===== src/rtl/rv32i_dbg_port.sv =====
// Host debug/loader port for rv32i_seq: halts the core and performs byte-serial memory, regfile and PC accesses.
// Optional feature macro: RV32I_DBG_PC_WRITE_EN (adds pc_we/pc_wdata and allows PC writes).
module rv32i_dbg_port #(
  parameter int unsigned XLEN       = 32,
  parameter int unsigned DMEM_BYTES = 4096,
  parameter int unsigned IMEM_BYTES = 4096
) (
  input  logic            clock,
  input  logic            reset_n,
  input  logic            cmd_valid,
  output logic            cmd_ready,
  input  logic            cmd_write,
  input  logic [1:0]      cmd_target,
  input  logic [XLEN-1:0] cmd_addr,
  input  logic [2:0]      cmd_nbytes,
  input  logic [XLEN-1:0] cmd_wdata,
  output logic            rsp_valid,
  input  logic            rsp_ready,
  output logic [XLEN-1:0] rsp_rdata,
  output logic            rsp_err,
  output logic            halt_req,
  input  logic            halted,
  output logic            mem_sel,
  output logic            mem_en,
  output logic            mem_we,
  output logic [XLEN-1:0] mem_addr,
  output logic [7:0]      mem_wdata,
  input  logic [7:0]      mem_rdata,
  output logic [4:0]      rf_addr,
  output logic            rf_we,
  output logic [XLEN-1:0] rf_wdata,
  input  logic [XLEN-1:0] rf_rdata,
  input  logic [XLEN-1:0] pc_value
`ifdef RV32I_DBG_PC_WRITE_EN
  ,
  output logic            pc_we,
  output logic [XLEN-1:0] pc_wdata
`endif
);

  localparam int unsigned AW = XLEN + 1;
  localparam logic [1:0] T_DMEM = 2'd0;
  localparam logic [1:0] T_IMEM = 2'd1;
  localparam logic [1:0] T_REGF = 2'd2;

  typedef enum logic [2:0] {S_IDLE, S_HALT_WAIT, S_ACCESS, S_CAPTURE, S_RESP} state_e;

  state_e            state_q, state_d;
  logic              c_write_q, c_write_d;
  logic [1:0]        c_target_q, c_target_d;
  logic [XLEN-1:0]   c_addr_q, c_addr_d;
  logic [2:0]        c_nbytes_q, c_nbytes_d;
  logic [XLEN-1:0]   c_wdata_q, c_wdata_d;
  logic [1:0]        idx_q, idx_d;
  logic [XLEN-1:0]   acc_q, acc_d;

  logic              cmd_ready_d, rsp_valid_d, rsp_err_d, halt_req_d;
  logic [XLEN-1:0]   rsp_rdata_d;
  logic              mem_sel_d, mem_en_d, mem_we_d;
  logic [XLEN-1:0]   mem_addr_d;
  logic [7:0]        mem_wdata_d;
  logic [4:0]        rf_addr_d;
  logic              rf_we_d;
  logic [XLEN-1:0]   rf_wdata_d;
`ifdef RV32I_DBG_PC_WRITE_EN
  logic              pc_we_d;
  logic [XLEN-1:0]   pc_wdata_d;
`endif

  logic [AW-1:0]     end_addr_c, limit_c;
  logic              err_c, issue_c, last_c;
  logic [XLEN-1:0]   acc_new_c;

  // Command rejection decode; the range check is one bit wider than XLEN so it cannot wrap.
  always_comb begin
    end_addr_c = AW'(cmd_addr) + AW'(cmd_nbytes);
    limit_c    = (cmd_target == T_IMEM) ? AW'(IMEM_BYTES) : AW'(DMEM_BYTES);
    err_c      = 1'b0;
    unique case (cmd_target)
      T_DMEM, T_IMEM: err_c = (cmd_nbytes == 3'd0) || (cmd_nbytes > 3'd4) || (end_addr_c > limit_c);
      T_REGF:         err_c = (cmd_addr > XLEN'(31));
`ifdef RV32I_DBG_PC_WRITE_EN
      default:        err_c = cmd_write && (cmd_wdata[1:0] != 2'b00);
`else
      default:        err_c = cmd_write;
`endif
    endcase
  end

  always_comb begin
    state_d     = state_q;
    c_write_d   = c_write_q;
    c_target_d  = c_target_q;
    c_addr_d    = c_addr_q;
    c_nbytes_d  = c_nbytes_q;
    c_wdata_d   = c_wdata_q;
    idx_d       = idx_q;
    acc_d       = acc_q;
    cmd_ready_d = 1'b0;
    rsp_valid_d = 1'b0;
    rsp_err_d   = 1'b0;
    rsp_rdata_d = '0;
    halt_req_d  = 1'b0;
    mem_sel_d   = mem_sel;
    mem_en_d    = 1'b0;
    mem_we_d    = 1'b0;
    mem_addr_d  = mem_addr;
    mem_wdata_d = mem_wdata;
    rf_addr_d   = rf_addr;
    rf_we_d     = 1'b0;
    rf_wdata_d  = rf_wdata;
`ifdef RV32I_DBG_PC_WRITE_EN
    pc_we_d     = 1'b0;
    pc_wdata_d  = pc_wdata;
`endif
    issue_c     = 1'b0;
    last_c      = (idx_q == 2'(c_nbytes_q - 3'd1));
    acc_new_c   = acc_q | (XLEN'(mem_rdata) << {idx_q, 3'b000});

    unique case (state_q)
      S_IDLE: begin
        cmd_ready_d = 1'b1;
        if (cmd_valid && cmd_ready) begin
          c_write_d   = cmd_write;
          c_target_d  = cmd_target;
          c_addr_d    = cmd_addr;
          c_nbytes_d  = cmd_nbytes;
          c_wdata_d   = cmd_wdata;
          rf_addr_d   = cmd_addr[4:0];
          rf_wdata_d  = cmd_wdata;
`ifdef RV32I_DBG_PC_WRITE_EN
          pc_wdata_d  = cmd_wdata;
`endif
          cmd_ready_d = 1'b0;
          idx_d       = 2'd0;
          acc_d       = '0;
          if (err_c) begin
            state_d     = S_RESP;
            rsp_valid_d = 1'b1;
            rsp_err_d   = 1'b1;
          end else begin
            state_d    = S_HALT_WAIT;
            halt_req_d = 1'b1;
          end
        end
      end
      S_HALT_WAIT: begin
        halt_req_d = 1'b1;
        if (halted) begin
          state_d = S_ACCESS;
          issue_c = 1'b1;
        end
      end
      S_ACCESS: begin
        halt_req_d = 1'b1;
        if (c_target_q == T_DMEM || c_target_q == T_IMEM) begin
          if (!c_write_q) begin
            state_d = S_CAPTURE;
          end else if (last_c) begin
            state_d     = S_RESP;
            rsp_valid_d = 1'b1;
          end else begin
            idx_d   = idx_q + 2'd1;
            issue_c = 1'b1;
          end
        end else begin
          state_d     = S_RESP;
          rsp_valid_d = 1'b1;
          if (!c_write_q) rsp_rdata_d = (c_target_q == T_REGF) ? rf_rdata : pc_value;
        end
      end
      S_CAPTURE: begin
        halt_req_d = 1'b1;
        if (last_c) begin
          state_d     = S_RESP;
          rsp_valid_d = 1'b1;
          rsp_rdata_d = acc_new_c;
        end else begin
          state_d = S_ACCESS;
          idx_d   = idx_q + 2'd1;
          acc_d   = acc_new_c;
          issue_c = 1'b1;
        end
      end
      S_RESP: begin
        rsp_valid_d = 1'b1;
        rsp_err_d   = rsp_err;
        rsp_rdata_d = rsp_rdata;
        halt_req_d  = halt_req;
        if (rsp_ready) begin
          state_d     = S_IDLE;
          cmd_ready_d = 1'b1;
          rsp_valid_d = 1'b0;
          rsp_err_d   = 1'b0;
          rsp_rdata_d = '0;
          halt_req_d  = 1'b0;
        end
      end
      default: state_d = S_IDLE;
    endcase

    // Strobes are registered, so the access for byte idx_d is set up one cycle ahead.
    if (issue_c) begin
      if (c_target_q == T_REGF) begin
        rf_we_d = c_write_q && (c_addr_q[4:0] != 5'd0);
      end else if (c_target_q == T_DMEM || c_target_q == T_IMEM) begin
        mem_en_d    = 1'b1;
        mem_we_d    = c_write_q;
        mem_sel_d   = (c_target_q == T_IMEM);
        mem_addr_d  = c_addr_q + XLEN'(idx_d);
        mem_wdata_d = c_wdata_q[{idx_d, 3'b000} +: 8];
      end else begin
`ifdef RV32I_DBG_PC_WRITE_EN
        pc_we_d = c_write_q;
`endif
      end
    end
  end

  always_ff @(posedge clock or negedge reset_n) begin
    if (!reset_n) begin
      state_q    <= S_IDLE;
      c_write_q  <= 1'b0;
      c_target_q <= 2'd0;
      c_addr_q   <= '0;
      c_nbytes_q <= 3'd0;
      c_wdata_q  <= '0;
      idx_q      <= 2'd0;
      acc_q      <= '0;
      cmd_ready  <= 1'b1;
      rsp_valid  <= 1'b0;
      rsp_err    <= 1'b0;
      rsp_rdata  <= '0;
      halt_req   <= 1'b0;
      mem_sel    <= 1'b0;
      mem_en     <= 1'b0;
      mem_we     <= 1'b0;
      mem_addr   <= '0;
      mem_wdata  <= 8'd0;
      rf_addr    <= 5'd0;
      rf_we      <= 1'b0;
      rf_wdata   <= '0;
`ifdef RV32I_DBG_PC_WRITE_EN
      pc_we      <= 1'b0;
      pc_wdata   <= '0;
`endif
    end else begin
      state_q    <= state_d;
      c_write_q  <= c_write_d;
      c_target_q <= c_target_d;
      c_addr_q   <= c_addr_d;
      c_nbytes_q <= c_nbytes_d;
      c_wdata_q  <= c_wdata_d;
      idx_q      <= idx_d;
      acc_q      <= acc_d;
      cmd_ready  <= cmd_ready_d;
      rsp_valid  <= rsp_valid_d;
      rsp_err    <= rsp_err_d;
      rsp_rdata  <= rsp_rdata_d;
      halt_req   <= halt_req_d;
      mem_sel    <= mem_sel_d;
      mem_en     <= mem_en_d;
      mem_we     <= mem_we_d;
      mem_addr   <= mem_addr_d;
      mem_wdata  <= mem_wdata_d;
      rf_addr    <= rf_addr_d;
      rf_we      <= rf_we_d;
      rf_wdata   <= rf_wdata_d;
`ifdef RV32I_DBG_PC_WRITE_EN
      pc_we      <= pc_we_d;
      pc_wdata   <= pc_wdata_d;
`endif
    end
  end

endmodule


===== config.mk =====
export PLATFORM = ihp-sg13g2
export DESIGN_NAME = rv32i_dbg_port
export DESIGN_NICKNAME = d
export VERILOG_FILES = /design/src/rtl/rv32i_dbg_port.sv
export SDC_FILE = /design/constraint.sdc
export NUM_CORES = 1
export LEC_CHECK = 0
export ABC_AREA = 1
export BUFFER_PORTS_ARGS = -buffer_cell sg13g2_buf_2
export CORE_ASPECT_RATIO = 1.25
export CORE_UTILIZATION = 50
export DETAILED_ROUTE_END_ITERATION = 8
export PLACE_DENSITY_LB_ADDON = 0.05
export RECOVER_POWER = 50
export SLEW_MARGIN = 20
export SYNTH_ARGS = -nofsm -noshare
export SYNTH_HDL_FRONTEND = slang
export SYNTH_SLANG_ARGS = --single-unit

===== constraint.sdc =====
create_clock -name clock -period 6.9 [get_ports clock]
set_input_delay 0.345 -clock clock [delete_from_list [all_inputs] [get_ports clock]]
set_output_delay 0.345 -clock clock [all_outputs]
set_load 0.01 [all_outputs]

======== Word-level counts from Yosys, hierarchy flattened ========
Cells that the tools add are included.
storage, ports and cells
  word-level logic and storage cells ...... 114
  bits of input ports ..................... 147
  register bits ........................... 191
cells by class
  bitwise operators ....................... 2
  order comparisons ....................... 3
  shift-type cells ........................ 2
  equal/unequal tests ..................... 14
  mux-type cells .......................... 52
  reductions and logical operators ........ 17
  $add $sub $neg .......................... 4
operator list
  kind                                                                                count
  32-bit two-way mux                                                                  7
  32-bit one-hot mux with 3 select lines                                              1
  32-bit one-hot mux with 2 select lines                                              1
  32-bit by 3-bit adder with 33-bit output                                            1
  33-bit by 13-bit greater-than comparator with 1-bit output (second input constant)  1
  32-bit by 2-bit adder with 32-bit output                                            1
  32-bit by 5-bit greater-than comparator with 1-bit output (second input constant)   1
  32-bit OR                                                                           1
  32-bit by 6-bit variable part select with 8-bit output                              1
  8-bit by 5-bit << shifter with 32-bit output                                        1
  3-bit two-way mux                                                                   8
  1-bit two-way mux                                                                   23
  3-bit one-hot mux with 5 select lines                                               1
  2-bit two-way mux                                                                   4
  2-bit != test (second input constant)                                               4
  3-bit by 2-bit equality test with 1-bit output (second input constant)              2
  3-bit zero test                                                                     2
  1-bit one-hot mux with 2 select lines                                               3
  1-bit one-hot mux with 3 select lines                                               2
  2-bit one-hot mux with 3 select lines                                               1
  3-bit AND reduction                                                                 2
  5-bit nonzero test                                                                  1
  2-bit by 1-bit equality test with 1-bit output (second input constant)              2
  2-bit equality test (second input constant)                                         2
  17 further kinds                                                                    21

======== Longest topological paths before layout ========
Gate-level depths: netlist of run 1.
  depth in word-level cells ............... 7
  depth in mapped cells ................... 23
  depth with buffers taken out ............ 21

======== Worst setup path before layout of run 1 ========
Ideal clock, no wire load.
  path type ............................... input port to flip-flop
  start point ............................. in cmd_valid
  end point ............................... reg mem_addr[31]
  buffers on the path ..................... 2
  setup time .............................. 117 ps
  data required time ...................... 6783 ps
  stages .................................. 20
  setup slack ............................. 4543 ps
  arrival time ............................ 2239 ps
  cell sequence ........................... nor2b_1 > a21oi_1 > inv_1 > nand2_1 > nand2_2 > buf_4 > nor2_1 > a21oi_2 > nor3_2 > nand4_1 > nor3_2 > nand4_1 > buf_2 > nor3_2 > nand3_1 > nor3_2 > nand2_2 > nand2_1 > nand3_1 > nand2_2
between the ends
  cells in the longest elaborated chain, start to end .. 4
ends and longest elaborated chain
  element                                   line  text
  from (decl)                               10    input logic cmd_valid,
  1-bit logical AND                         123   if (cmd_valid && cmd_ready) begin
  2-bit two-way mux                         123
  2-bit one-hot mux with 3 select lines     120   unique case (state_q)
  32-bit by 2-bit adder with 32-bit output  210   mem_addr_d = c_addr_q + XLEN'(idx_d);
  to (signal assigned)                      264   mem_addr <= mem_addr_d;
  to (decl)                                 26    output logic [XLEN-1:0] mem_addr,
Every way passes these cells.
A chain may end at the register's enable or synchronous reset.

======== Final worst setup path of run 1 ========
  start point ............................. reg c_target_q[1]
  end point ............................... reg mem_addr[31]
between the ends
  cells in the longest elaborated chain, start to end .. 5
  elaborated cells on any way between the ends .. 11
  those cells by class .................... add/sub (1); eq/ne (2); mux (4); bitwise (1); reduce/logical (3)
ends and longest elaborated chain
  element                                                                                         line      text
  from (decl)                                                                                     50        logic [1:0] c_target_q, c_target_d;
  from (signal assigned)                                                                          250       c_target_q <= c_target_d;
  2-bit by 1-bit equality test with 1-bit output or 2-bit zero test (tied branches)               156, 206
  1-bit logical OR                                                                                156, 206
  2-bit two-way mux or 1-bit two-way mux (tied branches)                                          156       if (c_target_q == T_DMEM || c_target_q == T_IMEM) begin
  2-bit one-hot mux with 3 select lines or 1-bit one-hot mux with 3 select lines (tied branches)  120
  32-bit by 2-bit adder with 32-bit output or 3-bit AND reduction (tied branches)                 n/a
Several ways; a longest one is shown, not always the timed one.

==> metrics.log, run 1 <==
[metrics] result of the run: complete, but fails checks
[metrics] violations in the final reports: fanout limit
[metrics] hold_buf cts: 0
[metrics] Die ar.: between 40000 and 50000 um^2
[metrics] Taps Inserted: 0
[metrics] Switch Pwr: ~0.0011 W
[metrics] setup fix buffers added after clock tree synthesis: 0
[metrics] mean instance size in the synthesized netlist: 15.0 um^2
[metrics] largest stage delay on the critical path: 0.29 ns
[metrics] IO buf count: 263
[metrics] width of the die: roughly 200 um
[metrics] count of nets left with antenna violations after detail routing: 0
[metrics] family with the most delay on the worst path: simple AND/OR/NAND/NOR gates
[metrics] dominant synthesized flop cell: sg13g2_dfrbpq_1
[metrics] area of the core region: between 30000 and 40000 um^2
[metrics] Core Util, Final: about 63%
[metrics] setup TNS after final layout: 0 ns
[metrics] pins over their slew limit: 0
[metrics] required time of the critical path: 7.15 ns
[metrics] detailed-placement wirelength estimate: ~31000 um
[metrics] number of top-level design ports: between 200 and 300
[metrics] Peak Freq: ~340 MHz
[metrics] time the worst path needs with I/O delays and setup: around 2.9 ns
[metrics] aggregate global routing overflow: 0
[metrics] internal power: ~0.0031 W
[metrics] proportion of layout cells with a drive suffix above 1: 15.5%
[metrics] Global Route Usage Sum: between 10% and 20%
[metrics] maximum number of pins on one net before global-route repair: 17
[metrics] RD Place Congestion: approximately 0.57
[metrics] detail-routed via count per cell: roughly 5.7
[metrics] y dimension of the die: 242 um
[metrics] Max stage delay cell, worst path: sg13g2_nor3_2
[metrics] initial detailed-routing violation count: roughly 380
[metrics] clock tree buffer depth: 3
[metrics] post-synth top area share: roughly 53%
[metrics] via count: between 8000 and 9000
[metrics] Slew @ Worst Pin: ~0.28 ns
[metrics] synthesis-stage register bit count: around 190
[metrics] area taken by multi-input logic gates: 6810 um^2
[metrics] Static Leak: slightly below 900 nW
[metrics] number of buffers added by the clock tree synthesis step: slightly below 50
[metrics] final wirelength: between 30000 and 40000 um
[metrics] fraction of power spent switching nets: ~27%
[metrics] Ant. Diodes: 0
[metrics] # Max-Cap Violations: 0
[metrics] WL per Instance: around 26 um
[metrics] kind of end point of the critical path: flip-flop
[metrics] cell with the most instances on the worst path: sg13g2_nand2_1
[metrics] cells resized by post-CTS repair: 0
[metrics] Root Buffer: sg13g2_buf_8
[metrics] area added between synthesis and finish: 23.5%
[metrics] wire length of the first global-routing pass: between 50000 and 60000 um
[metrics] layout net count: around 1600
[metrics] Unique masters post-synth: 31
[metrics] element type at the critical path start: flip-flop
[metrics] Reg clk slew, reported paths: about 0.03 ns
[metrics] combinational fraction of design power: 25.7%
[metrics] worst endpoint data arrival time: between 3 and 4 ns
[metrics] TritonCTS clock tree: built
[metrics] final setup fails: 0
[metrics] H-tree depth reported by CTS: 5
[metrics] worst path buffer plus inverter count: 1
[metrics] path type of the worst min-delay path: input pin to flip-flop
[metrics] WHS Path Cells: 2
[metrics] top cells by count, synth: sg13g2_dfrbpq_1 (186), sg13g2_nand2_1 (179), sg13g2_inv_1 (122), sg13g2_a21oi_1 (120), sg13g2_o21ai_1 (106)
[metrics] antenna violations before repair: 0
[metrics] largest vdd supply drop: ~3100 uV
[metrics] Initial Utilization: roughly half
[metrics] count of filler cells inserted in the layout: ~1900
[metrics] top fanout value on the critical path: 6
[metrics] class of the most critical setup path: flip-flop to flip-flop
[metrics] depth of the critical timing path with buffers and inverters included: 21
[metrics] residual DRC count: 0
[metrics] endpoints failing hold: 0
[metrics] top-count cell post-synth: sg13g2_dfrbpq_1
[metrics] number of standard cells after synthesis: 1139
[metrics] number of iterations in the first detailed-routing pass: 4
[metrics] setup repair after global routing missed its margin: no
[metrics] area taken by flip-flops and latches: 9110 um^2
[metrics] Clk network pwr share: between 20% and 30%
[metrics] leading cell types by total area after synthesis: sg13g2_dfrbpq_1 (53%), sg13g2_nand2_1 (7.6%), sg13g2_a21oi_1 (6.4%), sg13g2_o21ai_1 (5.6%), sg13g2_nand3_1 (4.8%)
[metrics] Post-Syn Nets: approximately 1300
[metrics] Synth area leader: sg13g2_dfrbpq_1
[metrics] r2r worst-path depth: 21
[metrics] TritonCTS sink count: about 190
[metrics] sequential share of power: about 50%
[metrics] vias in the first global route: approximately 8800
[metrics] max-fanout violation count: 1
[metrics] mapped cell area: ~17000 um^2
[metrics] portion of the clock cycle consumed by the worst path in the final layout: 42.1%
[metrics] normalized max-slew margin: about nine tenths
[metrics] clock latency at the later pin of the worst-skew pair: about 0.38 ns
[metrics] count of standard-cell rows: 54
[metrics] Syn. warnings: 1
[metrics] Seq/Total Area, Yosys: a little over half
[metrics] critical path, cell by cell: inv_2 -> nand2_1 -> nor2b_2 -> nor2_1 -> nand2_1 -> nand2_1 -> nand2_1 -> nand2_1 -> nor2_1 -> a21oi_2 -> nor3_2 -> nand4_1 -> nor3_2 -> nand4_1 -> nor3_2 -> nand3_1 -> nor3_2 -> nand2_2 -> nand2_1 -> nand3_1 -> nand2_2
[metrics] Clock Skews: roughly 0.013 ns
[metrics] power density over cell area: between 150 and 200 nW/um^2
-- kinds of logic (layout without fill, tap and decap cells) --
| family | Yosys count | after routing | synth area share, % |
|---|---|---|---|
| muxes | 14 | 14 | 1.48 |
| and+or+nand+nor | 485 | 485 | 23.6 |
| buffers and inverters | 193 | 555 | 7.04 |
| xor gates and xnor gates | 20 | 20 | 1.69 |
| DFF | 186 | 186 | 53.2 |
| AOI/OAI and AO/OA | 241 | 241 | 13.1 |
-- power by group through the flow --
stage / logic (W) / registers [W] / clock network (W)
final: 0.00108 / 0.00211 / 0.00103
after global routing: 0.00122 / 0.00214 / 0.00108
after CTS: 0.00113 / 0.00211 / 0.00103
after detailed placement: 0.00113 / 0.00212 / 0
after global placement: 0.00112 / 0.00212 / 0
after floorplan: 0.000659 / 0.00213 / 0
-- layout by cell type (no fill, tap or decap), drive strengths merged, types with 8 or more instances in the layout --
cell / instances
buf: 422
nor2: 87
nand4: 8
nor3: 21
xnor2: 18
mux2: 14
inv: 133
nand2b: 71
nor2b: 8
o21ai: 106
dfrbpq: 186
a21oi: 122
nand2: 186
a21o: 11
nand3: 90
-- metrics by stage --
step           setup slack [ns]  instance area (um^2)  total power [W]  hold slack, ns  instances
3_3_place_gp               4.04                 19800          0.00323           0.280       1446
2_1_floorplan              4.54                 17100          0.00279           0.268       1139
4_1_cts                    4.01                 21400          0.00428          0.0875       1501
5_1_grt                    3.61                 21200          0.00444          0.0765       1501
3_5_place_dp               3.91                 19800          0.00325           0.285       1446
6_report                   3.99                 21200          0.00422           0.120       1501
-- metal layers --
metal | global-route usage [%] | up-vias | wire length, um
Metal5 | 0 | - | 0
Metal4 | 0.0181 | 0 | 658
Metal3 | 16.5 | 92 | 17100
Metal2 | 26.2 | 3864 | 20700
Metal1 | - | 4573 | -
-- flip-flops by register name (all words and copies together) (netlist names), 3 cells and up --
name	flops
c_wdata_q	32
rsp_rdata	32
state_q	3
mem_wdata	8
mem_addr	32
rf_addr	4
acc_q	32
c_addr_q	28
-- area by class of cell --
| class | count | share of cell area (%) |
|---|---|---|
| Sequential cell | 186 | 43.1 |
| Multi-Input combinational cell | 760 | 32.2 |
| Timing Repair Buffer | 373 | 14.2 |
| Clock buffer | 49 | 7.11 |
| Inverter | 127 | 3.31 |
| Clock inverter | 6 | 0.154 |
-- final timing paths --
| check | from | end | slack (ns) |
|---|---|---|---|
| hold / removal | rsp_ready | cmd_ready$_DFF_PN1_ | 0.12 |
| hold reg to reg | mem_addr[12]$_DFFE_PN0P_ | mem_addr[12]$_DFFE_PN0P_ | 0.29 |
| setup reg to reg | c_target_q[1]$_DFFE_PN0P_ | mem_addr[31]$_DFFE_PN0P_ | 3.99 |
| max in group asynchronous | reset_n | mem_addr[22]$_DFFE_PN0P_ | 5.42 |
| setup / recovery | c_target_q[1]$_DFFE_PN0P_ | mem_addr[31]$_DFFE_PN0P_ | 3.99 |
| min in group asynchronous | reset_n | c_wdata_q[30]$_DFFE_PN0P_ | 0.45 |
Power figures use the tool's default switching activity.
==> run 2, diff against run 1 <==
==> constraint.sdc (replaced) <==
create_clock -name clock -period 2.8 [get_ports clock]
set_input_delay 0.14 -clock clock [delete_from_list [all_inputs] [get_ports clock]]
set_output_delay 0.14 -clock clock [all_outputs]
set_load 0.01 [all_outputs]
==> metrics.log, run 2 (synthesis gave the netlist of run 1 again) <==
[metrics] count of filler cells inserted in the layout: 1722 (was 1898)
[metrics] Reg clk slew, reported paths: 0.03 ns (about the same)
[metrics] result of the run: complete, but fails checks (unchanged)
[metrics] number of iterations in the first detailed-routing pass: 5 (was 4)
[metrics] number of top-level design ports: 264 (unchanged)
[metrics] post-route cell area: 22500 um^2 (was 21200 um^2)
[metrics] clock latency at the later pin of the worst-skew pair: 0.37 ns (was 0.38 ns)
[metrics] via count: 8926 (was 8529)
[metrics] Static Leak: 851 nW (was 884 nW)
[metrics] power density over cell area: 468 nW/um^2 (was 199 nW/um^2)
[metrics] time the worst path needs with I/O delays and setup: 2.65 ns (was 2.91 ns)
[metrics] cell with the most instances on the worst path: sg13g2_nor3_2 (was sg13g2_nand2_1)
[metrics] maximum number of pins on one net before global-route repair: 17 (unchanged)
[metrics] aggregate global routing overflow: 0 (unchanged)
[metrics] max-fanout violation count: 1 (unchanged)
[metrics] residual DRC count: 0 (unchanged)
[metrics] pins over their slew limit: 0 (unchanged)
[metrics] wire length of the first global-routing pass: 61200 um (was 58800 um)
[metrics] area added between synthesis and finish: 31.2% (was 23.5%)
[metrics] count of standard-cell rows: 54 (unchanged)
[metrics] kind of end point of the critical path: flip-flop (unchanged)
[metrics] vias in the first global route: 9198 (was 8811)
[metrics] largest vdd supply drop: 7130 uV (was 3080 uV)
[metrics] commonest cells after routing, fill and taps aside: sg13g2_buf_1 (211), sg13g2_buf_2 (184), sg13g2_dfrbpq_1 (182) (was sg13g2_buf_1 (213), sg13g2_dfrbpq_1 (186), sg13g2_nand2_1 (181))
[metrics] Peak Freq: 378 MHz (was 344 MHz)
[metrics] layout net count: 1733 (was 1644)
[metrics] proportion of layout cells with a drive suffix above 1: 16.8% (was 15.5%)
[metrics] violations in the final reports: fanout limit (unchanged)
[metrics] endpoints failing hold: 0 (unchanged)
[metrics] Slew @ Worst Pin: 0.531 ns (was 0.282 ns)
[metrics] portion of the clock cycle consumed by the worst path in the final layout: 94.5% (was 42.1%)
[metrics] Root Buffer: sg13g2_buf_8 (unchanged)
[metrics] H-tree depth reported by CTS: 5 (unchanged)
[metrics] detailed-placement wirelength estimate: 31200 um (about the same)
[metrics] Clock Skews: 0.00500 ns (was 0.0133 ns)
[metrics] worst endpoint data arrival time: 2.89 ns (was 3.16 ns)
[metrics] required time of the critical path: 3.05 ns (was 7.15 ns)
[metrics] top fanout value on the critical path: 6 (unchanged)
[metrics] Global Route Usage Sum: 10.9% (was 10.4%)
[metrics] Max stage delay cell, worst path: sg13g2_nand4_1 (was sg13g2_nor3_2)
[metrics] Initial Utilization: 50.9% (unchanged)
[metrics] worst reg2reg setup slack: 0.15 ns (was 3.99 ns)
[metrics] antenna violations before repair: 0 (unchanged)
[metrics] area taken by flip-flops and latches: 9120 um^2 (was 9110 um^2)
[metrics] width of the die: 201 um (unchanged)
[metrics] area taken by multi-input logic gates: 6830 um^2 (was 6810 um^2)
[metrics] RD Place Congestion: 0.577 (was 0.565)
[metrics] detail-routed via count per cell: 5.61 (was 5.68)
[metrics] critical path, cell by cell: inv_2 -> nor2_2 -> inv_2 -> a21oi_2 -> nand3_1 -> nand2_2 -> inv_4 -> nor2b_2 -> a21oi_2 -> nor3_2 -> nand4_1 -> buf_2 -> nor3_2 -> nand4_1 -> nor3_2 -> buf_1 -> nand2_2 -> nor3_2 -> nand2_1 -> xor2_1 -> a21oi_1 (was inv_2 -> nand2_1 -> nor2b_2 -> nor2_1 -> nand2_1 -> nand2_1 -> nand2_1 -> nand2_1 -> nor2_1 -> a21oi_2 -> nor3_2 -> nand4_1 -> nor3_2 -> nand4_1 -> nor3_2 -> nand3_1 -> nor3_2 -> nand2_2 -> nand2_1 -> nand3_1 -> nand2_2)
[metrics] Die ar.: 48500 um^2 (unchanged)
[metrics] Taps Inserted: 0 (unchanged)
[metrics] final wirelength: 40200 um (was 38500 um)
[metrics] y dimension of the die: 242 um (unchanged)
[metrics] IO buf count: 263 (unchanged)
[metrics] count of nets left with antenna violations after detail routing: 0 (unchanged)
[metrics] Ant. Diodes: 0 (unchanged)
[metrics] initial detailed-routing violation count: 596 (was 378)
[metrics] number of buffers added by the clock tree synthesis step: 49 (unchanged)
[metrics] setup TNS after final layout: 0 ns (unchanged)
[metrics] standard cell area after detailed placement: 19800 um^2 (about the same)
[metrics] path type of the worst min-delay path: input pin to flip-flop (unchanged)
[metrics] Core Util, Final: 66.7% (was 62.8%)
[metrics] # Max-Cap Violations: 0 (unchanged)
[metrics] TritonCTS sink count: 186 (unchanged)
[metrics] WL per Instance: 25.3 um (was 25.6 um)
[metrics] most frequent standard cell in the layout excluding fill and tap cells: sg13g2_buf_1 (unchanged)
[metrics] element type at the critical path start: flip-flop (unchanged)
[metrics] class of the most critical setup path: flip-flop to flip-flop (unchanged)
[metrics] area of the core region: 33700 um^2 (unchanged)
[metrics] normalized max-slew margin: 78.8% (was 88.8%)
[metrics] final setup fails: 0 (unchanged)
[metrics] TritonCTS clock tree: built (unchanged)
[metrics] clock tree buffer depth: 3 (unchanged)
[metrics] largest stage delay on the critical path: 0.24 ns (was 0.29 ns)
## run 2: changes by cell type in the layout (fill, tap and decap cells not counted), moves of 2 or more
| cell | before | now |
|---|---|---|
| sg13g2_buf_1 | 213 | 211 |
| sg13g2_buf_2 | 160 | 184 |
| sg13g2_dfrbpq_1 | 186 | 182 |
| sg13g2_dfrbpq_2 | 0 | 4 |
| sg13g2_dlygate4sd3_1 | 0 | 67 |
| sg13g2_nand2_1 | 181 | 177 |
| sg13g2_nand2_2 | 5 | 9 |
## run 2: stage by stage
step | std cells | power (W) | setup slack [ns] | hold slack [ns]
floorplan | 1139 | 0.00686 | 0.454 | 0.214
global placement | 1450 | 0.00797 | 0.160 | 0.280
detailed placement | 1450 | 0.00802 | 0.0891 | 0.282
CTS | 1572 | 0.0106 | 0.0741 | 0.00389
global route | 1590 | 0.0111 | -0.0647 | 0.00150
finish | 1590 | 0.0105 | 0.153 | 0.0182
## run 2: what timing repair did
item	in CTS	in global routing
endpoints found under the setup margin	0	14
setup buffers	0	18
hold buffers	67	0
gates resized for setup	0	9
hold endpoints to repair	67	0
## run 2: report_power, final
group,total [W],internal (W),switching (W)
logic,0.00281,0.00112,0.00168
registers,0.00519,0.00485,0.000344
clock network,0.00252,0.00170,0.000823
total,0.0105,0.00767,0.00285
## run 2: area by class of cell
class,count,share of cell area [%]
multi-input combinational,760,30.4
clock inverter,6,0.145
inverter,127,3.14
clock buffer,49,6.69
sequential,186,40.5
timing repair buffer,462,19.1
## run 2: worst max-delay path, delay by kind of cell (launching register included)
family,cells,cell delay [ns]
flops,1,0.19
buf+inv,5,0.37
xor+xnor,1,0.11
simple gates,12,1.62
compound gates,3,0.25
## run 2: layer usage
metal | share of wire [%] | GRT usage (%) | up-vias | wire (um)
Metal1 | - | - | 4748 | -
Metal3 | 43 | 16.7 | 174 | 17300
Metal2 | 54 | 27.2 | 4004 | 21600
Metal5 | 0 | 0 | - | 0
Metal4 | 3.3 | 0.461 | 0 | 1310
## run 2: path summary, 6_finish.rpt
path / start / to / depth (start not counted)
setup / recovery: state_q[1]$_DFFE_PN0P_ / mem_addr[28]$_DFFE_PN0P_ / 21
hold / removal: cmd_target[1] / c_target_q[1]$_DFFE_PN0P_ / 3
setup reg to reg: state_q[1]$_DFFE_PN0P_ / mem_addr[28]$_DFFE_PN0P_ / 21
hold reg to reg: mem_addr[29]$_DFFE_PN0P_ / mem_addr[29]$_DFFE_PN0P_ / 2
max in group asynchronous: reset_n / mem_addr[16]$_DFFE_PN0P_ / 4
min in group asynchronous: reset_n / c_wdata_q[6]$_DFFE_PN0P_ / 2
==> run 3, diff against run 2 <==
--- a/config.mk
+++ b/config.mk
@@ -7,7 +7,8 @@
 export LEC_CHECK = 0
 export ABC_AREA = 1
 export BUFFER_PORTS_ARGS = -buffer_cell sg13g2_buf_2
-export CORE_ASPECT_RATIO = 1.25
+export CORE_ASPECT_RATIO = 0.8
+export CORE_MARGIN = 20
 export CORE_UTILIZATION = 50
 export DETAILED_ROUTE_END_ITERATION = 8
 export PLACE_DENSITY_LB_ADDON = 0.05
==> metrics.log, run 3 (synthesis gave the netlist of run 1 again) <==
[metrics] Metal4 routed wirelength: 740 um (was 1310 um)
[metrics] layout net count: 1723 (was 1733)
[metrics] number of top-level design ports: 264 (unchanged)
[metrics] cells resized by post-CTS repair: 0 (unchanged)
[metrics] Core Util, Final: 66.6% (was 66.7%)
[metrics] residual DRC count: 0 (unchanged)
[metrics] portion of the clock cycle consumed by the worst path in the final layout: 91.3% (was 94.5%)
[metrics] Post-Place Setup Slack: 0.0816 ns (was 0.0891 ns)
[metrics] number of buffers added by the clock tree synthesis step: 49 (unchanged)
[metrics] antenna violations before repair: 0 (unchanged)
[metrics] largest vdd supply drop: 9260 uV (was 7130 uV)
[metrics] WL per Instance: 26.3 um (was 25.3 um)
[metrics] H-tree depth reported by CTS: 5 (unchanged)
[metrics] hold path startpoint: cmd_addr[12] (was cmd_target[1])
[metrics] TritonCTS sink count: 186 (unchanged)
[metrics] time the worst path needs with I/O delays and setup: 2.56 ns (was 2.65 ns)
[metrics] combinational fraction of design power: 26.4% (was 26.7%)
[metrics] worst flop-to-flop path endpoint: mem_addr[31]$_DFFE_PN0P_ (was mem_addr[28]$_DFFE_PN0P_)
[metrics] placed insts: 1451 (was 1450)
[metrics] Clk network pwr share: 24.1% (was 24.0%)
[metrics] Reg-to-Reg Start: c_target_q[1]$_DFFE_PN0P_ (was state_q[1]$_DFFE_PN0P_)
[metrics] worst endpoint data arrival time: 2.81 ns (was 2.89 ns)
[metrics] TritonCTS clock tree: built (unchanged)
[metrics] wire length on Metal3: 20100 um (was 17300 um)
[metrics] final setup fails: 0 (unchanged)
[metrics] final setup slack of the worst path: 0.245 ns (was 0.153 ns)
[metrics] count of nets left with antenna violations after detail routing: 0 (unchanged)
[metrics] endpoints failing hold: 0 (unchanged)
[metrics] worst reg2reg setup slack: 0.24 ns (was 0.15 ns)
[metrics] class of the most critical setup path: flip-flop to flip-flop (unchanged)
[metrics] sequential share of power: 49.5% (was 49.3%)
[metrics] worst hold endpoint: c_addr_q[12]$_DFFE_PN0P_ (was c_target_q[1]$_DFFE_PN0P_)
[metrics] Clock Skews: 0.00572 ns (was 0.00500 ns)
[metrics] fraction of power spent switching nets: 27.5% (was 27.1%)
[metrics] r2r worst-path depth: 23 (was 21)
[metrics] number of iterations in the first detailed-routing pass: 4 (was 5)
[metrics] Slew @ Worst Pin: 0.326 ns (was 0.531 ns)
[metrics] Total Power: 0.0105 W (about the same)
[metrics] internal power: 0.00761 W (was 0.00767 W)
[metrics] top fanout value on the critical path: 6 (unchanged)
[metrics] path type of the worst min-delay path: input pin to flip-flop (unchanged)
[metrics] width of the die: 247 um (was 201 um)
[metrics] Ant. Diodes: 0 (unchanged)
[metrics] clock tree buffer depth: 3 (unchanged)
[metrics] maximum number of pins on one net before global-route repair: 17 (unchanged)
[metrics] normalized max-slew margin: 87.0% (was 78.8%)
[metrics] y dimension of the die: 206 um (was 242 um)
[metrics] element type at the critical path start: flip-flop (unchanged)
[metrics] detailed-placement wirelength estimate: 32900 um (was 31200 um)
[metrics] vias in the first global route: 9515 (was 9198)
[metrics] post-route cell area: 22300 um^2 (was 22500 um^2)
[metrics] commonest cells after routing, fill and taps aside: sg13g2_buf_1 (237), sg13g2_dfrbpq_1 (186), sg13g2_nand2_1 (179) (was sg13g2_buf_1 (211), sg13g2_buf_2 (184), sg13g2_dfrbpq_1 (182))
[metrics] count of standard-cell rows: 43 (was 54)
[metrics] result of the run: complete, but fails checks (unchanged)
[metrics] detail-routed via count per cell: 5.59 (was 5.61)
[metrics] Static Leak: 842 nW (was 851 nW)
[metrics] violations in the final reports: fanout limit (unchanged)
[metrics] via count: 8829 (was 8926)
[metrics] clock latency at the later pin of the worst-skew pair: 0.37 ns (about the same)
[metrics] Finished Layout Cells: 1580 (was 1590)
[metrics] power density over cell area: 470 nW/um^2 (was 468 nW/um^2)
[metrics] most frequent standard cell in the layout excluding fill and tap cells: sg13g2_buf_1 (unchanged)
[metrics] length of routed wiring on Metal2: 20700 um (was 21600 um)
[metrics] pins over their slew limit: 0 (unchanged)
[metrics] kind of end point of the critical path: flip-flop (unchanged)
[metrics] wire length of the first global-routing pass: 63800 um (was 61200 um)
[metrics] Initial Utilization: 51.1% (was 50.9%)
[metrics] WHS Path Cells: 2 (was 3)
[metrics] Switch Pwr: 0.00289 W (was 0.00285 W)
[metrics] IO buf count: 263 (unchanged)
[metrics] RD Place Congestion: 0.613 (was 0.577)
[metrics] # Max-Cap Violations: 0 (unchanged)
[metrics] final wirelength: 41600 um (was 40200 um)
[metrics] Global Route Usage Sum: 10.8% (was 10.9%)
[metrics] initial detailed-routing violation count: 346 (was 596)
[metrics] Die ar.: 50800 um^2 (was 48500 um^2)
[metrics] Taps Inserted: 0 (unchanged)
[metrics] Root Buffer: sg13g2_buf_8 (unchanged)
[metrics] max-fanout violation count: 1 (unchanged)
[metrics] aggregate global routing overflow: 0 (unchanged)
[metrics] area added between synthesis and finish: 30.3% (was 31.2%)
[metrics] standard cell area after detailed placement: 19900 um^2 (was 19800 um^2)
[metrics] area of the core region: 33500 um^2 (was 33700 um^2)
[metrics] Peak Freq: 391 MHz (was 378 MHz)
[metrics] Reg clk slew, reported paths: 0.03 ns (about the same)
[metrics] proportion of layout cells with a drive suffix above 1: 14.1% (was 16.8%)
[metrics] required time of the critical path: 3.06 ns (was 3.05 ns)
[run 3: what timing repair did]
item	in CTS	in global routing
hold endpoints to repair	68	0
setup endpoints to repair	0	13
setup buffers	0	8
hold buffers	66	0
[run 3: worst max-delay path: stages (launching register included)]
cell	delay (ns)
sg13g2_dfrbpq_1	0.22
sg13g2_inv_2	0.07
sg13g2_nand2_1	0.08
sg13g2_nor2b_1	0.15
sg13g2_nor2_1	0.05
sg13g2_nand2_1	0.04
sg13g2_nand2_1	0.04
sg13g2_nand2_1	0.04
sg13g2_nand2_2	0.08
sg13g2_nor2_1	0.11
sg13g2_a21oi_2	0.07
sg13g2_nor3_2	0.12
sg13g2_nand4_1	0.16
sg13g2_nor3_2	0.17
sg13g2_nand4_1	0.17
sg13g2_buf_2	0.12
sg13g2_nor3_2	0.11
sg13g2_buf_8	0.11
sg13g2_nand3_1	0.11
sg13g2_nor3_2	0.18
sg13g2_nand2_2	0.07
sg13g2_nand2_1	0.04
sg13g2_nand3_1	0.08
sg13g2_nand2_2	0.04
[run 3: power groups by stage]
stage               Clock [W]  Sequential, W  Combinational (W)
CTS                   0.00255        0.00522            0.00291
finish                0.00253        0.00520            0.00277
global route          0.00266        0.00528            0.00311
global placement            0        0.00523            0.00280
detailed placement          0        0.00524            0.00284
floorplan                   0        0.00524            0.00162
[run 3: layout make-up]
class                   instances  area [um^2]
clock buffers                  49         1500
inverters                     127          700
flip-flops and latches        186         9110
multi-input cells             760         6820
repair buffers                452         4160
clock inverters                 6         32.7
fillers                      1736        11200
[run 3: how the worst max path moves through the flow]
stage / from / endpoint / slack [ns] / depth (start not counted)
floorplan: idx_q[1]$_DFF_PN0_ / mem_addr[31]$_DFFE_PN0P_ / 0.45 / 22
global placement: state_q[1]$_DFFE_PN0P_ / mem_addr[31]$_DFFE_PN0P_ / 0.19 / 20
detailed placement: state_q[1]$_DFFE_PN0P_ / mem_addr[31]$_DFFE_PN0P_ / 0.08 / 20
CTS: state_q[1]$_DFFE_PN0P_ / mem_addr[31]$_DFFE_PN0P_ / 0.04 / 20
global route: c_target_q[1]$_DFFE_PN0P_ / mem_addr[31]$_DFFE_PN0P_ / -0.02 / 23
finish: c_target_q[1]$_DFFE_PN0P_ / mem_addr[31]$_DFFE_PN0P_ / 0.24 / 23
[run 3: layer usage]
metal | share of wire [%] | GRT usage (%) | vias up
Metal1 | - | - | 4728
Metal2 | 50 | 24.7 | 3978
Metal3 | 48 | 18.7 | 123
Metal4 | 1.8 | 0.313 | 0
Metal5 | 0 | 0 | -
[run 3: metrics by stage]
step,TNS (ns),hold WS [ns]
floorplan,0,0.214
global placement,0,0.281
detailed placement,0,0.283
CTS,0,0.00127
global route,-0.0212,0.000412
finish,0,0.0166
